File: src/rtl/pipe_reg_elastic.sv
`default_nettype none
// ============================================================================
// Module   : pipe_reg_elastic
// Purpose  : DEPTH-stage elastic register pipeline with collapsing bubbles,
//            valid/ready on both ends, flush and occupancy count.
//            Optional per-stage parity with sticky error: PIPE_REG_PARITY_EN.
// Revision : 1.0 - initial release
// ============================================================================
module pipe_reg_elastic #(
    parameter int              WIDTH     = 8,
    parameter int              DEPTH     = 4,
    parameter logic [WIDTH-1:0] RESET_VAL = '0
) (
    input  logic                       clk,
    input  logic                       reset,
    input  logic                       flush,
    input  logic                       in_valid,
    output logic                       in_ready,
    input  logic [WIDTH-1:0]           in_data,
    output logic                       out_valid,
    input  logic                       out_ready,
    output logic [WIDTH-1:0]           out_data,
    output logic [$clog2(DEPTH+1)-1:0] count
`ifdef PIPE_REG_PARITY_EN
    ,
    output logic                       par_err
`endif
);

    localparam int CW = $clog2(DEPTH+1);

    logic [DEPTH-1:0]            r_v;
    logic [DEPTH-1:0][WIDTH-1:0] r_d;
    logic [CW-1:0]               r_count;
    logic [DEPTH-1:0]            w_rdy;
    logic                        w_push;
    logic                        w_pop;

    // A stage can advance if the output is being drained or any stage at or
    // beyond it is empty; written as a flat reduction to avoid a ripple loop.
    for (genvar i = 0; i < DEPTH; i++) begin : g_rdy
        assign w_rdy[i] = out_ready | ~(&r_v[DEPTH-1:i]);
    end

    assign in_ready  = w_rdy[0] & ~flush;
    assign w_push    = in_valid & in_ready;
    assign w_pop     = r_v[DEPTH-1] & out_ready;
    assign out_valid = r_v[DEPTH-1];
    assign out_data  = r_d[DEPTH-1];
    assign count     = r_count;

    always_ff @(posedge clk or posedge reset) begin
        if (reset) begin
            r_v     <= '0;
            r_d     <= {DEPTH{RESET_VAL}};
            r_count <= '0;
        end else begin
            if (flush) begin
                r_v     <= '0;
                r_count <= '0;
            end else begin
                if (w_rdy[0]) begin
                    r_v[0] <= w_push;
                end
                for (int i = 1; i < DEPTH; i++) begin
                    if (w_rdy[i]) begin
                        r_v[i] <= r_v[i-1];
                    end
                end
                r_count <= r_count + CW'(w_push) - CW'(w_pop);
            end
            // Data only moves with a valid word, so bubbles never overwrite it.
            if (w_rdy[0] && w_push) begin
                r_d[0] <= in_data;
            end
            for (int i = 1; i < DEPTH; i++) begin
                if (w_rdy[i] && r_v[i-1]) begin
                    r_d[i] <= r_d[i-1];
                end
            end
        end
    end

`ifdef PIPE_REG_PARITY_EN
    logic [DEPTH-1:0] r_p;
    logic             r_par_err;

    always_ff @(posedge clk or posedge reset) begin
        if (reset) begin
            r_p <= '0;
        end else begin
            if (w_rdy[0] && w_push) begin
                r_p[0] <= ^in_data;
            end
            for (int i = 1; i < DEPTH; i++) begin
                if (w_rdy[i] && r_v[i-1]) begin
                    r_p[i] <= r_p[i-1];
                end
            end
        end
    end

    always_ff @(posedge clk or posedge reset) begin
        if (reset) begin
            r_par_err <= 1'b0;
        end else if (flush) begin
            r_par_err <= 1'b0;
        end else if (r_v[DEPTH-1] && ((^r_d[DEPTH-1]) != r_p[DEPTH-1])) begin
            r_par_err <= 1'b1;
        end
    end

    assign par_err = r_par_err;
`endif

endmodule
`default_nettype wire
File: config.mk
export PLATFORM = ihp-sg13g2
export DESIGN_NAME = pipe_reg_elastic
export DESIGN_NICKNAME = d
export VERILOG_FILES = /design/src/rtl/pipe_reg_elastic.sv
export SDC_FILE = /design/constraint.sdc
export NUM_CORES = 1
export LEC_CHECK = 0
export BUFFER_PORTS_ARGS = -buffer_cell sg13g2_buf_1
export CAP_MARGIN = 10
export CORE_MARGIN = 20
export CORE_UTILIZATION = 35
export CTS_CLUSTER_DIAMETER = 100
export CTS_CLUSTER_SIZE = 7
export DETAILED_ROUTE_END_ITERATION = 16
export MAX_ROUTING_LAYER = Metal4
export PLACE_DENSITY = 0.66
export SLEW_MARGIN = 20
export SYNTH_ARGS = -nofsm -noshare
export SYNTH_HDL_FRONTEND = slang
export SYNTH_SLANG_ARGS = --single-unit
export TNS_END_PERCENT = 100
File: constraint.sdc
create_clock -name clk -period 3.85 [get_ports clk]
set_input_delay 1.155 -clock clk [delete_from_list [all_inputs] [get_ports clk]]
set_output_delay 1.155 -clock clk [all_outputs]
set_load 0.01 [all_outputs]
==> results by group, run 1 <==
Outcome
  • Status: completed

GRT
  • Number of global-route vias before repair: about 1000
  • First-pass GRT wire length: 6.256 mm
  • Initial antenna violation count: 0
  • GRT Total Usage: 0.04751
  • Global route overflow: 0
  • Largest net degree at the start of global routing: 9

Synth
  • Mapped Area: 2894 um^2
  • Mapped Avg Cell Area: between 20 and 25 um^2
  • Syn Inst Count: roughly 120
  • Syn Nets: 129
  • Yosys cell types: 20
  • YS warnings: 1
  • Sequential area share after synthesis: 0.6602
  • Seq cells post-synth: 39

Power and ir drop
  • Power Density: roughly 310 nW/um^2
  • Switch share: 0.1585
  • Pint: 841.9 uW
  • Comb pwr share: 0.113
  • Clock power frac: 0.168
  • Sequential fraction of design power: 0.719
  • Leakage: 311.6 nW
  • Max IR drop VDD: 1253 uV
  • Net Sw Power: around 160 uW

Die
  • Cell Rows: 23
  • Die Area: 17140 um^2
  • Core ar.: 7887 um^2
  • Die height: between 100 and 150 um
  • Initial cell density of the core: 0.3669
  • Number of well taps: 0
  • I/O pin count: 26
  • Die W: approximately 130 um

Setup path
  • CP Buf/Inv Count: 2
  • Delay-heaviest family, CP: simple AND/OR/NAND/NOR gates
  • Most used cell, CP: buf_1
  • CP startpoint kind: primary input
  • Crit-path cells: buf_1 -> nor2b_2 -> nand4_1 -> nor2b_1 -> buf_1
  • Crit-path max FO: 5
  • WS Path Type: primary input to primary output
  • CP max stage cell: nand4_1
  • Worst stage delay on the critical path: 270 ps
  • Reg2Reg Setup Slack: approximately 2600 ps
  • Critical Path AT: 1810 ps
  • CP Capture Type: primary output
  • R2r startpoint: r_v[3]
  • CP startpoint: out_ready
  • Worst R2R Path Depth: 5
  • Reg2reg end: count[2]
  • Required time worst endpoint: 2690 ps

Layout
  • Diode count: 0
  • Fillcell total: about 470
  • Final nets: 162
  • Share of cells above drive strength 1: 0.08108
  • Synthesis-to-finish area growth: 10.22%

Timing
  • # setup viols final: 0
  • Final WS setup: between 800 and 900 ps
  • Total negative slack: 0 ps
  • Slew Limit Fails: 0
  • Tmin final: 2969 ps
  • FMAX: 0.3368 GHz
  • Pins over their fanout limit: 0
  • Worst Tran Pin Value: 331.7 ps
  • Min Hold Slack: between 300 and 400 ps
  • Slew headroom: 0.8677
  • RSZ-0062 raised after global routing: false
  • Hold Vio Cnt, Final: 0
  • Clock Skew: between 3 and 4 ps
  • Final worst-path cycle share: 0.7712

Route
  • Metal2 WL: between 2 and 2.5 mm
  • DR DRC count: 0
  • Total number of vias: 893
  • Metal4 WL: 35 um
  • Post-route ant nets: 0
  • Via density per instance: roughly 6.0
  • 1st-iter DRT viols: 38
  • Detailed-route wire length per cell: 27.04 um
  • Metal3 routed WL: about 1.9 mm
  • First drt pass iteration count: 4
  • Final wirelength: 4.002 mm

Placement
  • GP Congestion: about 0.63
  • Setup Slack @ Placement: 893.0 ps
  • I/O Buffers: 25
  • Detailed placer's ending HPWL: 3.174 mm

Clocking
  • Worst-path clk slew: approximately 40 ps
  • Clock sinks: 39
  • Post-CTS setup buffers: 0
  • Clock insertion delay at the later pin of the skew report: 220 ps
  • Post-CTS sizing: 0
  • Hold_buf cts: 0
  • CTS Buf Count: 9
  • Clock Root Buffer: buf_4
  • CTS tree: built
  • Worst-case clock buffer depth: 2
  • # H-tree levels: 3

Hold path
  • Worst Hold Class: flop to flop
  • Worst Hold Depth: 2
  • Hold Crit Start: r_v[0]
  • Hold EP: r_v[1]

Job
  • Max cap viols: 0
-- final cells by class --
type	instances	area (um^2)	share of cell area
clock buffers	9	130.6	0.04096
multi-input cells	63	889.1	0.2787
flip-flops and latches	39	1911	0.5990
repair buffers	32	232.2	0.07281
inverters	4	21.77	0.006826
clock inverters	1	5.443	0.001706
-- worst register-to-register path, stage delays in order, from the launching register on --
cell and delay [ps]:
dfrbpq_1 200, nor2b_2 160, nand4_1 270, and3_1 190, a22oi_1 110, mux2_1 180
-- how the worst max path moves through the flow --
stage / cells after the start / endpoint
2_1_floorplan: 3 / in_ready
3_3_place_gp: 5 / in_ready
3_5_place_dp: 5 / in_ready
4_1_cts: 5 / in_ready
5_1_grt: 5 / in_ready
6_report: 5 / in_ready
-- sequential cells by signal, summed over array words and instances, names as in the netlist --
signal / cells
out_data: 8
r_d: 24
count: 3
r_v: 4
-- power by group through the flow --
stage	clock network (mW)	registers, mW	logic (mW)
finish	0.169	0.719	0.113
global route	0.189	0.729	0.123
CTS	0.176	0.723	0.115
detailed placement	0	0.729	0.115
global placement	0	0.725	0.113
floorplan	0	0.715	0.0951
-- cells in the mapped netlist --
library cell	n	area share
and3_1	1	0.0044
mux2_1	34	0.21
nand2_1	4	0.010
nor2_2	1	0.0038
nor2b_1	3	0.0094
nor2b_2	1	0.0044
a22oi_1	1	0.0037
xor2_1	1	0.0050
a21oi_1	4	0.013
nand4_1	1	0.0038
nor3_1	2	0.0063
nand2b_1	1	0.0031
xnor2_1	1	0.0050
inv_1	4	0.0075
and2_1	1	0.0031
dfrbpq_1	39	0.66
nor2_1	5	0.013
nand2_2	1	0.0038
nand3_1	1	0.0031
buf_1	10	0.025
-- cell families after synthesis --
kind of cell,count (synthesis),synth area share
AO/OA/AOI/OAI,5,0.01629
XOR/XNOR,2,0.01003
buffers and inverters,14,0.03260
flip-flops,39,0.6602
multiplexers,34,0.2132
AND/OR/NAND/NOR,22,0.06771
-- stage by stage --
stage | instance area (um^2) | util | std cells | power, mW
after floorplan | 2894 | - | 116 | 0.8102
after global placement | 3054 | 0.3872 | 138 | 0.8387
after detailed placement | 3054 | 0.3872 | 138 | 0.8439
after CTS | 3190 | 0.4044 | 148 | 1.014
after global routing | 3190 | 0.4044 | 148 | 1.042
final | 3190 | 0.4044 | 148 | 1.001
-- cells in the final DEF, fill, tap and decap left out --
cell type	Yosys	final
inv_1	4	5
nand2_2	1	1
nor2b_1	3	3
nor3_1	2	2
and2_1	1	1
dfrbpq_1	39	39
nor2b_2	1	1
nor2_1	5	5
and3_1	1	1
xor2_1	1	1
a21oi_1	4	4
a22oi_1	1	1
nand2b_1	1	1
nand2_1	4	4
nand4_1	1	1
nand3_1	1	1
nor2_2	1	1
buf_1	10	32
xnor2_1	1	1
buf_4	0	9
mux2_1	34	34
-- metal layers --
layer | GRT usage | vias to the layer above | part of all wire
Metal3 | 0.05846 | 5 | 0.48
Metal1 | - | 488 | -
Metal2 | 0.08038 | 400 | 0.51
Metal4 | 0 | 0 | 0.0087
Metal5 | - | - | 0
Power figures use the tool's default switching activity.
==> run 2: changes to the inputs <==
Settings changed: ABC_AREA set to 1.
Clock period 3.85 ns to 2.79 ns, I/O delays scaled along.
==> results by group, run 2 <==
Outcome
  • Status: completed

Layout
  • Fillcell total: 512 (+8.7%)
  • Final Non-Filler Cells: 184 (+24%)
  • Biggest register: r_d
  • Most frequent cells in the layout: dfrbpq_1, buf_1, inv_1
  • Diode count: 0 (unchanged)
  • Most common cell after layout, fill and taps aside: dfrbpq_1
  • Share of cells above drive strength 1: 0.07065 (-0.01043)
  • Final nets: 198 (+22%)
  • Synthesis-to-finish area growth: 10.83%
  • Max reg flops: 24 (unchanged)

Timing
  • Tmin final: around 2200 ps
  • Slew headroom: 0.9039 (+0.03618)
  • Hold Vio Cnt, Final: 0 (unchanged)
  • Worst Tran Pin Value: 241.0 ps (-90.73 ps)
  • Total negative slack: 0 ps (unchanged)
  • Final worst-path cycle share: 0.7898
  • # setup viols final: 0 (unchanged)
  • FMAX: approximately 0.45 GHz
  • Clock Skew: 3.022 ps (+0.01481 ps)
  • Pins over their fanout limit: 0 (unchanged)
  • Slew Limit Fails: 0 (unchanged)
  • RSZ-0062 raised after global routing: false

Synth
  • Post-synth top cells: dfrbpq_1, inv_1, nand2_1, mux2_1, a21oi_1
  • Largest cells by area after synthesis: dfrbpq_1, mux2_1, a21oi_1
  • Synth Flop Type: dfrbpq_1
  • Sequential area share after synthesis: 0.6516 (-0.008588)
  • Count leader, synth: dfrbpq_1
  • Top cell type's share of synthesized area: 0.6516 (-0.008588)
  • Yosys cell types: 21 (+5.0%)
  • Seq cells post-synth: 39 (unchanged)
  • Mapped Avg Cell Area: 19.68 um^2 (-21%)
  • Leading area contributor after synthesis: dfrbpq_1
  • Syn Inst Count: 149 (+28%)
  • Syn Nets: 162 (+26%)
  • YS warnings: 1 (unchanged)
  • Mapped Area: 2932 um^2 (+1.3%)

Clocking
  • CTS tree: built
  • CTS Buf Count: 9 (unchanged)
  • # H-tree levels: 3 (unchanged)
  • Clock sinks: 39 (unchanged)
  • Clock insertion delay at the later pin of the skew report: 220 ps (about the same)
  • Hold_buf cts: 0 (unchanged)
  • Clock Root Buffer: buf_4
  • Post-CTS sizing: 0 (unchanged)
  • Worst-path clk slew: 40 ps (about the same)
  • Worst-case clock buffer depth: 2 (unchanged)
  • Post-CTS setup buffers: 0 (unchanged)

Setup path
  • R2r startpoint: r_v[3]
  • WS Path Type: primary input to primary output
  • CP startpoint kind: primary input
  • Reg2Reg Setup Slack: 1510 ps (-1120 ps)
  • Reg2reg end: count[2]
  • Required time worst endpoint: 1950 ps (-740 ps)
  • Crit-path max FO: 4 (-1)
  • CP Capture Type: primary output
  • Critical Path AT: 1370 ps (-440 ps)
  • Worst R2R Path Depth: 10 (+5)

Placement
  • Detailed placer's ending HPWL: 2.857 mm (-10%)
  • Placed insts: 174 (+26%)
  • GP Congestion: 0.6075 (-4.3%)
  • I/O Buffers: 25 (unchanged)

Route
  • Metal2 WL: 1.766 mm (-14%)
  • Total number of vias: 975 (+9.2%)
  • First drt pass iteration count: 4 (unchanged)
  • Final wirelength: 3.585 mm (-10%)
  • Via density per instance: 5.299 (-12%)
  • Post-route ant nets: 0 (unchanged)
  • Metal4 WL: 21 um (-40%)
  • Metal3 routed WL: 1.797 mm (-6.1%)
  • Detailed-route wire length per cell: 19.48 um (-28%)
  • 1st-iter DRT viols: 47 (+24%)
  • DR DRC count: 0 (unchanged)

GRT
  • Largest net degree at the start of global routing: 9 (unchanged)
  • GRT Total Usage: 0.04437 (-0.003144)
  • Number of global-route vias before repair: 1034 (+3.0%)
  • Initial antenna violation count: 0 (unchanged)
  • First-pass GRT wire length: 5.832 mm (-6.8%)
  • Global route overflow: 0 (unchanged)

Die
  • Die W: 131.5 um (+0.45%)
  • I/O pin count: 26 (unchanged)
  • Die height: 131.5 um (+0.45%)
  • Core ar.: 7929 um^2 (+0.53%)
  • Die Area: 17300 um^2 (+0.91%)
  • Cell Rows: 23 (unchanged)
  • Initial cell density of the core: 0.3698 (+0.002874)
  • Number of well taps: 0 (unchanged)

Power and ir drop
  • Power Density: 391.8 nW/um^2 (+25%)
  • Max IR drop VDD: 2143 uV (+71%)
  • Total power: 1.273 mW (+27%)
  • Leakage: 302.2 nW (-3.0%)

Hold path
  • Hold EP: out_data[7]
  • Hold Crit Start: out_data[7]
  • Worst Hold Class: flop to flop
  • Worst Hold Depth: 2 (unchanged)

Job
  • Max cap viols: 0 (unchanged)
run 2: cell types whose count changed after synthesis, moves of 5 or more:
cell     previous run  this run
mux2_1             34        14
inv_1               4        19
nand2_1             4        16
o21ai_1             0        10
a21oi_1             4        13
nor2_1              5        10
run 2: where the power goes:
part           switching [mW]  internal (mW)  total, mW
sequential             0.0292          0.889      0.918
combinational          0.0603         0.0642      0.124
clock                   0.112          0.119      0.231
total                   0.201           1.07       1.27
run 2: area by class of cell:
type	count	area [um^2]	area share
repair buffers	36	261.3	0.08040
multi-input cells	80	838.3	0.2580
clock buffers	9	130.6	0.04020
clock inverters	1	5.443	0.001675
flip-flops and latches	39	1911	0.5879
inverters	19	103.4	0.03183
run 2: how the worst max path moves through the flow:
stage	start	endpoint	slack, ps	cells after the start
floorplan	out_ready	in_ready	790	3
global placement	out_ready	in_ready	610	5
detailed placement	out_ready	in_ready	590	5
finish	out_ready	in_ready	590	5
global route	out_ready	in_ready	550	5
CTS	out_ready	in_ready	590	5
run 2: per-layer routing:
layer,up-vias,share of wire,global-route usage
Metal1,574,-,-
Metal2,396,0.49,0.06889
Metal3,5,0.50,0.05928
Metal4,0,0.0059,0
Metal5,-,0,-
run 2: worst max-delay path, stage by stage:
cell,delay (ps)
buf_1,70
nor2_2,70
nand4_1,180
and2_1,120
buf_1,90
run 2: metrics by stage:
stage | cell area (um^2) | setup WS (ps) | hold WS [ps] | utilization
floorplan | 2932 | 788.5 | 265.8 | -
global placement | 3114 | 609.7 | 280.6 | 0.3927
detailed placement | 3114 | 591.1 | 284.1 | 0.3927
CTS | 3250 | 589.8 | 295.6 | 0.4098
global route | 3250 | 546.3 | 301.5 | 0.4098
finish | 3250 | 586.6 | 289.8 | 0.4098
run 2: kinds of logic (layout without fill, tap and decap cells):
logic type / after synthesis / count (layout) / synth area share
simple gates: 40 / 40 / 0.1132
flops: 39 / 39 / 0.6516
buf+inv: 30 / 65 / 0.06250
compound gates: 24 / 24 / 0.07611
mux: 14 / 14 / 0.08663
xor+xnor: 2 / 2 / 0.009901
==> run 3: changes to the inputs <==
Settings changed: PLACE_DENSITY 0.66 to 0.68.
Clock period 2.79 ns to 1.9 ns, I/O delays scaled along.
==> results by group, run 3 (same netlist as run 2, synthesis figures left out) <==
Clocking
  • # H-tree levels: 3 (unchanged)
  • CTS tree: built
  • Hold_buf cts: 0 (unchanged)
  • CTS Buf Count: 9 (unchanged)
  • Clock insertion delay at the later pin of the skew report: 220 ps (about the same)
  • Post-CTS setup buffers: 0 (unchanged)
  • Worst-path clk slew: 40 ps (about the same)
  • Worst-case clock buffer depth: 2 (unchanged)
  • Post-CTS sizing: 0 (unchanged)
  • Clock sinks: 39 (unchanged)
  • Clock Root Buffer: buf_4

GRT
  • Global route overflow: 0 (unchanged)
  • GRT Total Usage: 0.04632 (+0.001954)
  • First-pass GRT wire length: 6.004 mm (+2.9%)
  • Initial antenna violation count: 0 (unchanged)
  • Number of global-route vias before repair: 1036 (+0.19%)
  • Largest net degree at the start of global routing: 9 (unchanged)

Setup path
  • CP max stage cell: nand4_1
  • WS Path Type: primary input to primary output
  • Critical Path AT: 1110 ps (-260 ps)
  • Worst R2R Path Depth: 10 (unchanged)
  • Reg2Reg Setup Slack: 600 ps (-910 ps)
  • Required time worst endpoint: 1330 ps (-620 ps)
  • CP startpoint: out_ready
  • Crit-path cells: buf_1 -> nor2_2 -> nand4_1 -> and2_1 -> buf_1
  • Reg2reg end: count[2]
  • CP Capture Type: primary output
  • Most used cell, CP: buf_1
  • R2r startpoint: r_v[3]
  • Crit-path max FO: 4 (unchanged)
  • Worst stage delay on the critical path: 190 ps (about the same)
  • Critical path capture point: in_ready
  • CP startpoint kind: primary input

Layout
  • Share of cells above drive strength 1: 0.07027 (-0.0003819)
  • Max reg flops: 24 (unchanged)
  • Most frequent cells in the layout: dfrbpq_1, buf_1, inv_1
  • Diode count: 0 (unchanged)
  • Synthesis-to-finish area growth: 11.08%
  • Fillcell total: 482 (-5.9%)
  • Multi-input combinational cell area: 838.3 um^2 (unchanged)
  • Core Util, Final: 0.4108 (+0.0009150)
  • Most common cell after layout, fill and taps aside: dfrbpq_1
  • Reg area: 1911 um^2 (unchanged)
  • Final nets: 199 (+0.51%)
  • Biggest register: r_d

Power and ir drop
  • Power Density: 575.7 nW/um^2 (+47%)
  • Max IR drop VDD: 2723 uV (+27%)
  • Pint: 1.574 mW (+47%)
  • Net Sw Power: 300.5 uW (+49%)
  • Leakage: 308.3 nW (+2.0%)
  • Comb pwr share: 0.098 (about the same)
  • Sequential fraction of design power: 0.718 (-0.003)
  • Switch share: 0.1602 (+0.002392)
  • Clock power frac: 0.184 (+0.003)

Route
  • DR DRC count: 0 (unchanged)
  • Final wirelength: 3.804 mm (+6.1%)
  • Via density per instance: 5.276 (-0.44%)
  • Total number of vias: 976 (+0.10%)
  • First drt pass iteration count: 4 (unchanged)
  • Post-route ant nets: 0 (unchanged)
  • 1st-iter DRT viols: 28 (-40%)
  • Detailed-route wire length per cell: 20.56 um (+5.5%)

Timing
  • Total negative slack: 0 ps (unchanged)
  • Clock Skew: 3.562 ps (+0.5402 ps)
  • RSZ-0062 raised after global routing: false
  • Final worst-path cycle share: 0.8834
  • Pins over their fanout limit: 0 (unchanged)
  • Slew Limit Fails: 0 (unchanged)
  • Worst Tran Pin Value: 220.4 ps (-20.60 ps)
  • Slew headroom: 0.9121 (+0.008217)
  • Hold Vio Cnt, Final: 0 (unchanged)
  • # setup viols final: 0 (unchanged)
  • Tmin final: 1678 ps
  • FMAX: 0.5958 GHz

Placement
  • I/O Buffers: 25 (unchanged)
  • Detailed placer's ending HPWL: 2.994 mm (+4.8%)
  • GP Congestion: 0.5978 (-1.6%)

Die
  • I/O pin count: 26 (unchanged)
  • Die Area: 17300 um^2 (unchanged)
  • Initial cell density of the core: 0.3698 (unchanged)
  • Die W: 131.5 um (unchanged)
  • Core ar.: 7929 um^2 (unchanged)
  • Die height: 131.5 um (unchanged)
  • Cell Rows: 23 (unchanged)
  • Number of well taps: 0 (unchanged)

Outcome
  • Status: completed

Job
  • Max cap viols: 0 (unchanged)

Hold path
  • Worst Hold Class: flop to flop
==> run 3: cell count changes in the layout (fill, tap and decap cells not counted) <==
cell | previous run | this run
buf_1 | 36 | 37
==> run 3: power by group through the flow <==
| stage | combinational, mW | sequential, mW | clock, mW |
|---|---|---|---|
| 2_1_floorplan | 0.149 | 1.35 | 0 |
| 3_3_place_gp | 0.184 | 1.36 | 0 |
| 4_1_cts | 0.189 | 1.35 | 0.361 |
| 6_report | 0.183 | 1.35 | 0.346 |
| 3_5_place_dp | 0.189 | 1.36 | 0 |
| 5_1_grt | 0.207 | 1.36 | 0.389 |
==> run 3: cell type report <==
class                           instances  area share
Clock buffer                            9     0.04011
Multi-Input combinational cell         80      0.2574
Timing Repair Buffer                   37     0.08245
Inverter                               19     0.03175
Clock inverter                          1    0.001671
Sequential cell                        39      0.5866
==> run 3: worst min path at each step <==
stage	start	to	cells after the start
floorplan	out_data[7]	out_data[7]	2
detailed placement	out_data[7]	out_data[7]	2
finish	out_data[7]	out_data[7]	2
CTS	out_data[7]	out_data[7]	2
global placement	out_data[7]	out_data[7]	2
global route	out_data[7]	out_data[7]	2
==> run 3: routing by layer <==
layer   share of wire  wire length, um  vias up  track usage
Metal5              0                0        -            -
Metal2           0.50             1888      397      0.07703
Metal4         0.0016                6        0            0
Metal1              -                -      577            -
Metal3           0.50             1910        2      0.05806
==> run 3: metrics by stage <==
step | cells | power (mW) | hold WS, ps | cell area (um^2) | worst slack (ps)
floorplan | 149 | 1.498 | 265.8 | 2932 | 432.5
global placement | 175 | 1.546 | 277.2 | 3121 | 247.0
detailed placement | 175 | 1.553 | 280.2 | 3121 | 204.0
CTS | 185 | 1.902 | 291.3 | 3257 | 221.3
global route | 185 | 1.955 | 300.1 | 3257 | 149.6
finish | 185 | 1.875 | 288.2 | 3257 | 221.6
==> run 3: worst max-delay path, delay by kind of cell <==
kind,cells,cell delay [ps]
buffers and inverters,2,160
and+or+nand+nor,3,380
